**config.mk**
```make
export PLATFORM = ihp-sg13g2
export DESIGN_NAME = ins_cache_flat
export DESIGN_NICKNAME = d
export VERILOG_FILES = /design/src/rtl/ins_cache_pkg.sv /design/src/rtl/ins_cache_if.sv /design/src/rtl/icache_line_store.sv /design/src/rtl/ins_cache.sv /design/src/flat_wrapper.sv
export SDC_FILE = /design/constraint.sdc
export NUM_CORES = 1
export LEC_CHECK = 0
export ABC_AREA = 0
export BUFFER_PORTS_ARGS = -buffer_cell sg13g2_buf_4
export CAP_MARGIN = 20
export CORE_MARGIN = 22
export CORE_UTILIZATION = 60
export CTS_CLUSTER_SIZE = 4
export DETAILED_ROUTE_END_ITERATION = 16
export PLACE_DENSITY = 0.81
export SETUP_SLACK_MARGIN = 0.05
export SLEW_MARGIN = 20
export SYNTH_ARGS = -nofsm -noshare
export SYNTH_HDL_FRONTEND = slang
export SYNTH_SLANG_ARGS = --single-unit
```
**constraint.sdc**
```tcl
create_clock -name clk -period 16.2 [get_ports clk]
set_clock_uncertainty 0.1 [all_clocks]
set_input_delay 2.43 -clock clk [delete_from_list [all_inputs] [get_ports clk]]
set_output_delay 2.43 -clock clk [all_outputs]
set_load 0.03 [all_outputs]
```
**src/rtl/ins_cache_pkg.sv**
```systemverilog
// Shared geometry and FSM encodings for the direct-mapped instruction cache.
package ins_cache_pkg;

   localparam int unsigned LineCount  = 8;
   localparam int unsigned IdxW       = 3;
   localparam int unsigned TagW       = 25;
   localparam int unsigned OffW       = 2;
   localparam int unsigned BlockW     = 128;
   localparam int unsigned WordW      = 32;
   localparam int unsigned BlockAddrW = 28;

   // Codes 2'b10 and 2'b11 are unused and recover to StIdle.
   typedef enum logic [1:0] {
      StIdle  = 2'b00,
      StFetch = 2'b01
   } state_e;

endpackage

```
**src/rtl/ins_cache_if.sv**
```systemverilog
// CPU fetch port and instruction-memory block port of the cache.
interface ins_cache_if;
   import ins_cache_pkg::*;

   logic                  read;
   logic [31:0]           address;
   logic [WordW-1:0]      instruction;
   logic                  busywait;
   logic                  mem_read;
   logic [BlockAddrW-1:0] mem_address;
   logic [BlockW-1:0]     mem_readdata;
   logic                  mem_busywait;

   modport master (
      output read, address, mem_readdata, mem_busywait,
      input  instruction, busywait, mem_read, mem_address
   );

   modport slave (
      input  read, address, mem_readdata, mem_busywait,
      output instruction, busywait, mem_read, mem_address
   );

endinterface

```
**src/rtl/icache_line_store.sv**
```systemverilog
// Data array: 8 lines of 128 bits, one write port, combinational word read.
module icache_line_store
   import ins_cache_pkg::*;
(
   input  logic              clk,
   input  logic              we_i,
   input  logic [IdxW-1:0]   widx_i,
   input  logic [BlockW-1:0] wdata_i,
   input  logic [IdxW-1:0]   ridx_i,
   input  logic [OffW-1:0]   roff_i,
   output logic [WordW-1:0]  rword_o
);

   logic [BlockW-1:0] mem_q [LineCount];
   logic [3:0][WordW-1:0] line;

   always_ff @(posedge clk) begin
      if (we_i) mem_q[widx_i] <= wdata_i;
   end

   // Word k occupies bits [32k+31:32k].
   assign line    = mem_q[ridx_i];
   assign rword_o = line[roff_i];

endmodule

```
**src/rtl/ins_cache.sv**
```systemverilog
// Direct-mapped instruction cache: tag/valid storage and the refill FSM.
module ins_cache
   import ins_cache_pkg::*;
(
   input  logic         clk,
   input  logic         rst,
   ins_cache_if.slave   bus
);

   state_e                state_q, state_d;
   logic [TagW-1:0]       tag_q [LineCount];
   logic [LineCount-1:0]  valid_q;
   logic [BlockAddrW-1:0] miss_q;

   logic [TagW-1:0]  req_tag;
   logic [IdxW-1:0]  req_idx;
   logic [OffW-1:0]  req_off;
   logic [IdxW-1:0]  miss_idx;
   logic [TagW-1:0]  miss_tag;
   logic             hit;
   logic             refill;
   logic             busy;
   logic             fetch;
   logic [WordW-1:0] rword;
   logic             unused_addr;

   assign req_tag     = bus.address[31:7];
   assign req_idx     = bus.address[6:4];
   assign req_off     = bus.address[3:2];
   assign unused_addr = ^bus.address[1:0];
   assign miss_idx    = miss_q[IdxW-1:0];
   assign miss_tag    = miss_q[BlockAddrW-1:IdxW];

   assign hit    = valid_q[req_idx] && (tag_q[req_idx] == req_tag);
   assign refill = (state_q == StFetch) && !bus.mem_busywait;

   icache_line_store u_line_store (
      .clk     (clk),
      .we_i    (refill),
      .widx_i  (miss_idx),
      .wdata_i (bus.mem_readdata),
      .ridx_i  (req_idx),
      .roff_i  (req_off),
      .rword_o (rword)
   );

   always_comb begin
      state_d = state_q;
      busy    = 1'b0;
      fetch   = 1'b0;
      case (state_q)
         StIdle: begin
            if (bus.read && !hit) begin
               busy    = 1'b1;
               state_d = StFetch;
            end
         end
         StFetch: begin
            busy  = 1'b1;
            fetch = 1'b1;
            if (!bus.mem_busywait) state_d = StIdle;
         end
         default: state_d = StIdle;
      endcase
   end

   // Outputs are forced quiet while reset is held, independent of the hit path.
   assign bus.busywait    = busy & ~rst;
   assign bus.mem_read    = fetch & ~rst;
   assign bus.mem_address = miss_q;
   assign bus.instruction = rst ? '0 : rword;

   always_ff @(posedge clk or posedge rst) begin
      if (rst) begin
         state_q <= StIdle;
         valid_q <= '0;
         miss_q  <= '0;
         for (int i = 0; i < LineCount; i++) tag_q[i] <= '0;
      end else begin
         state_q <= state_d;
         if (state_q == StIdle && state_d == StFetch) miss_q <= bus.address[31:4];
         if (refill) begin
            tag_q[miss_idx]   <= miss_tag;
            valid_q[miss_idx] <= 1'b1;
         end
      end
   end

endmodule

```
**src/flat_wrapper.sv**
```systemverilog
// flat-port wrapper written by rule: the top's interface ports become plain ports
module ins_cache_flat import ins_cache_pkg::*;
  (clk, rst, bus_read, bus_address, bus_mem_readdata, bus_mem_busywait, bus_instruction, bus_busywait, bus_mem_read, bus_mem_address);
  ins_cache_if bus_i ();
  input  logic clk;
  input  logic rst;
  input wire logic [$bits(bus_i.read)-1:0] bus_read;
  input wire logic [$bits(bus_i.address)-1:0] bus_address;
  input wire logic [$bits(bus_i.mem_readdata)-1:0] bus_mem_readdata;
  input wire logic [$bits(bus_i.mem_busywait)-1:0] bus_mem_busywait;
  output wire logic [$bits(bus_i.instruction)-1:0] bus_instruction;
  output wire logic [$bits(bus_i.busywait)-1:0] bus_busywait;
  output wire logic [$bits(bus_i.mem_read)-1:0] bus_mem_read;
  output wire logic [$bits(bus_i.mem_address)-1:0] bus_mem_address;
  assign bus_i.read = bus_read;
  assign bus_i.address = bus_address;
  assign bus_i.mem_readdata = bus_mem_readdata;
  assign bus_i.mem_busywait = bus_mem_busywait;
  assign bus_instruction = bus_i.instruction;
  assign bus_busywait = bus_i.busywait;
  assign bus_mem_read = bus_i.mem_read;
  assign bus_mem_address = bus_i.mem_address;
  ins_cache u_core (.clk(clk), .rst(rst), .bus(bus_i));
endmodule
```
# [Yosys cells after proc, flatten, opt, wreduce, memory -nomap -nowiden]
# Memory sizes are Yosys's and may differ from the RTL's.
# Index checks and enable logic that the tools add are counted.
[classes] magnitude_cmp=7 eq_ne=3 n_mux=21 n_bitwise=6 reduce_logical=9
[ops] op="$bwmux 200" count=1
[ops] op="$bmux 25 s3" count=1
[ops] op="$demux 25 s3" count=1
[ops] op="$mux 25" count=3
[ops] op="$bmux 32 s2" count=1
[ops] op="$mux 32" count=2
[ops] op="$eq 25x25->1" count=1
[ops] op="$ge 4x4->1 const B" count=2
[ops] op="$lt 3x4->1 const B" count=2
[ops] op="$not 3->4" count=2
[ops] op="$or 8x8->8" count=1
[ops] op="$logic_and 1x1->1" count=6
[ops] op="$mux 1" count=6
[ops] op="$eq 2x1->1 const B" count=2
[ops] op="$lt 4x1->1 const B" count=1
[ops] op="$mux 2" count=2
[ops] op="$pmux 2 s2" count=1
[ops] op="$bmux 1 s3" count=1
[ops] op="$demux 1 s3" count=1
[ops] op="$ge 3x1->1 const B" count=1
[ops] op="$lt 2x3->1 const B" count=1
[ops] op="$and 1x1->1" count=2
[ops] op="$logic_not 1->1" count=2
[ops] op="$logic_not 2->1" count=1
[ops] op="2 further kinds" count=2
[totals] regBits=238 ramBits=1024 output_inout_bits=62 wordCells=58 memories=1
[memory_table] name="u_core.u_line_store.mem_q" depth=8 word_bits=128 read_ports=1 rd_ports_with_merged_regs=0 write_ports=1 line="icache_line_store.sv:14" source="logic [BlockW-1:0] mem_q [LineCount];"

# [Depth between registers and ports, before layout]
[logic_depth] word_depth=12 mapped_depth=13

# [Hierarchy]
# Synthesis repeated with hierarchy kept, for this count alone.
[unflattened] hier_cells=3530 hier_area_um2=107300.0
[by_module_without_submodules] mod="icache_line_store" instances=1 cells_per_inst=2819 area_each_um2=87203.7 seq_area_each_um2=50164.5
[by_module_without_submodules] mod="ins_cache" instances=1 cells_per_inst=711 area_each_um2=20096.3 seq_area_each_um2=11610.3

# [Worst setup path after synthesis]
# OpenSTA, ideal clock, no wires.
[synth_timing] path_kind="in2out" startpoint="in bus_address[5]" endpoint="out bus_instruction[0]" t_arrival_ps=3730 required_time_ps=13670 slack_ps=9940 path_stages=8 path_buffers=4 path_cell_list="buf_16 buf_16 buf_4 buf_1 mux4_1 mux4_1 nand2_1 a21oi_1"
[synth_via] elab_chain_cells=4
[synth_lines] element="start: declaration" line="flat_wrapper.sv:8" source="input wire logic [$bits(bus_i.address)-1:0] bus_address;"
[synth_lines] element="$mem_v2 8x128"
[synth_lines] element="$bmux 32 s2" line="icache_line_store.sv:23" source="assign rword_o = line[roff_i];"
[synth_lines] element="$mux 32 (implied by the code)" line="icache_line_store.sv:23"
[synth_lines] element="$mux 32" line="ins_cache.sv:71" source="assign bus.instruction = rst ? '0 : rword;"
[synth_lines] element="end: declaration" line="flat_wrapper.sv:11" source="output wire logic [$bits(bus_i.instruction)-1:0] bus_instruction;"
# Every way passes these cells. The select of a mux whose other input is x is not followed.

# [Worst setup path in the final report]
[layout_timing] startpoint="in bus_address[6]" endpoint="out bus_instruction[16]"
# The elaborated chain is that of the path after synthesis.

==> out/results.tsv <==
metric	value	unit
status	finished, violations left	
violations	fanout limit	
diodes	0	
synth.avg_cell_area	30.0	um^2
post-route-period-util	55.8	%
die_x	461	um
clockRootBuffer	buf_16	
antenna_found_initial	0	
p_int	11100	uW
p_switching	2460	uW
grt_setup_unrepaired	no	
clk_latency	430	ps
area_delta_synth_final	26.9	%
synth_top_area_share	59.2	%
yosysSeqAreaShare	59.2	%
routedWlPerCell	38.5	um
path_class	in -> out	
place_area	114000	um^2
p_comb_share	13.6	%
dp_slack	7140	ps
setup_tns	0	ps
r2r_end	u_core.u_line_store.mem_q[0][78]$_DFFE_PP_	
hold_end	u_core.valid_q[6]$_DFFE_PP0P_	
grt_pass1_vias	36419	
ant_nets	0	
drv_fanout	1	
fin_area	132000	um^2
nets	5284	
die-area	213000	um^2
multi_input_area	38900	um^2
dr_wl_metal3	88600	um
slew_violations	0	
fill_cells	5635	
dr_wl_metal4	2370	um
ys_warn_count	1	
ys.flop_type	dfrbpq_1	
p_per_area	102	nW/um^2
io_pins	226	
die_h	461	um
end_kind	output port	
synth.ff_latch_count	1261	
fin_ws	7160	ps
drt_iter0_markers	1424	
required	13670	ps
leakage	3.90	uW
row_count	110	
core	173000	um^2
grt_max_degree	17	
post_drt_via_cell_ratio	6.33	
yosysMostFrequentCell	mux2_1	
ir_worst_vdd	0.00188	V
grt_pass1_wl	294000	um
finalCriticalPeriod	9040	ps
first_pass_iters	5	
fmaxAchievable	111	MHz
post-cts-setup-buffers	0	
p_seq_share	50.4	%
worstMarginPinSlew	596	ps
gr-total-overflow	0	
initial_core_util	60.3	%
portBuffers	223	
synth_common_cells	mux2_1 (1,278), dfrbpq_1 (1,261), mux4_1 (370), buf_1 (242), buf_2 (136)	
hold_start	u_core.valid_q[6]$_DFFE_PP0P_	
reg2reg_from	u_core.state_q[0]$_DFF_PP0_	
ys_types	28	
rrSetupSlack	12940	ps
vias	32427	
seqCellArea	61800	um^2
cts_tree	done	
postCtsResizedCells	0	
ff2ff_path_depth	10	
syn_inst	3484	
cts.sinks	1261	
total_power	13600	uW
start_kind	input port	
cts_buffers	397	
setup_viol	0	
clkPwrFrac	35.9	%
htree_levels	6	
path_clk_slew	20	ps
drt-total-wl	197000	um
taps	0	
holdBufCountCts	0	
drive_gt1_share	12.4	%
arrival	6510	ps
hp-class	reg -> reg	
crit_path_max_fanout	8	
switching_share	18.2	%
hold_violations	0	
synth.area.top_cells	dfrbpq_1 (59%), mux2_1 (22%), mux4_1 (14%)	
slew_headroom	76.2	%
cts_buffer_depth	4	
wl_metal2	106000	um
drc	0	
maxCapViolations	0	
min_path_cells	1	
fin_util	76.5	%
gr-usage-all-layers	11.8	%
place_hpwl	137000	um
yosysTopAreaCell	dfrbpq_1	
gp_congestion	0.523	
syn_area	104000	um^2
[worst max-delay path, stage by stage]
cell	delay [ps]
buf_4	90
buf_1	190
buf_1	340
buf_1	400
buf_1	330
buf_1	360
buf_1	370
buf_1	360
buf_1	350
buf_1	400
mux4_1	320
mux4_1	240
nand2_1	70
a21oi_1	110
buf_4	120
[registers in the layout, summed over array words and instances, names as in the netlist]
| signal | count |
|---|---|
| u_core.valid_q | 8 |
| u_core.bus.mem_address | 28 |
| u_core.tag_q | 200 |
| u_core.u_line_store.mem_q | 1024 |
| u_core.state_q | 1 |
[metal layers]
| metal | vias to the layer above | part of all wire, % | track usage, % |
|---|---|---|---|
| Metal1 | 16630 | - | - |
| Metal2 | 15466 | 54 | 28.6 |
| Metal3 | 329 | 45 | 19.3 |
| Metal4 | 2 | 1.2 | 0.103 |
| Metal5 | - | 0.018 | 0 |
[power by group through the flow]
stage | sequential, uW | combinational, uW | clock (uW)
2_1_floorplan | 6650 | 1460 | 0
3_3_place_gp | 6790 | 1760 | 0
3_5_place_dp | 6840 | 1810 | 0
4_1_cts | 6840 | 1850 | 4870
5_1_grt | 6950 | 1990 | 5010
6_report | 6840 | 1850 | 4870
[cell families (layout without fill, tap and decap cells)]
logic type	count (synthesis)	after routing	share of synthesized area, %
mux	1651	1651	35.8
buf+inv	407	1024	3.55
other cells	1	1024	0.00695
compound gates	32	32	0.278
simple gates	107	107	0.891
xor+xnor	25	25	0.348
flops	1261	1261	59.2
[cell usage in the layout, fill, tap and decap left out, drive strengths merged]
cell type / instances
or3: 1
buf: 1018
nand2b: 34
nor3: 9
or2: 9
tiehi: 1024
nand2: 38
nor2b: 2
and4: 1
xnor2: 16
dfrbpq: 1261
xor2: 9
nor4: 3
nand4: 3
mux4: 370
nor2: 6
a21oi: 32
nand3: 1
inv: 6
mux2: 1281
[cell type report]
cell class,count,area share [%]
repair buffers,617,4.60
multi-input cells,1815,29.4
flip-flops and latches,1261,46.6
clock buffers,401,13.7
tie cells,1024,5.61
inverters,4,0.0192
clock inverters,2,0.00959
[stage by stage]
step | hold WS (ps) | cells
finish | 209 | 5124
global route | 219 | 5124
CTS | 207 | 5124
detailed placement | 198 | 4721
global placement | 195 | 4721
floorplan | 179 | 4507
[worst max-delay path by stage]
stage	slack, ps	endpoint	start	cells after the start
global placement	7160	bus_instruction[14]	bus_address[6]	15
detailed placement	7140	bus_instruction[16]	bus_address[6]	15
global route	6860	bus_instruction[14]	bus_address[6]	15
CTS	7130	bus_instruction[14]	bus_address[6]	15
finish	7160	bus_instruction[16]	bus_address[6]	15
floorplan	9170	u_core.bus.mem_address[0]$_DFFE_PP0P_	rst	3
Note: power is estimated with default switching activity, not from simulation.
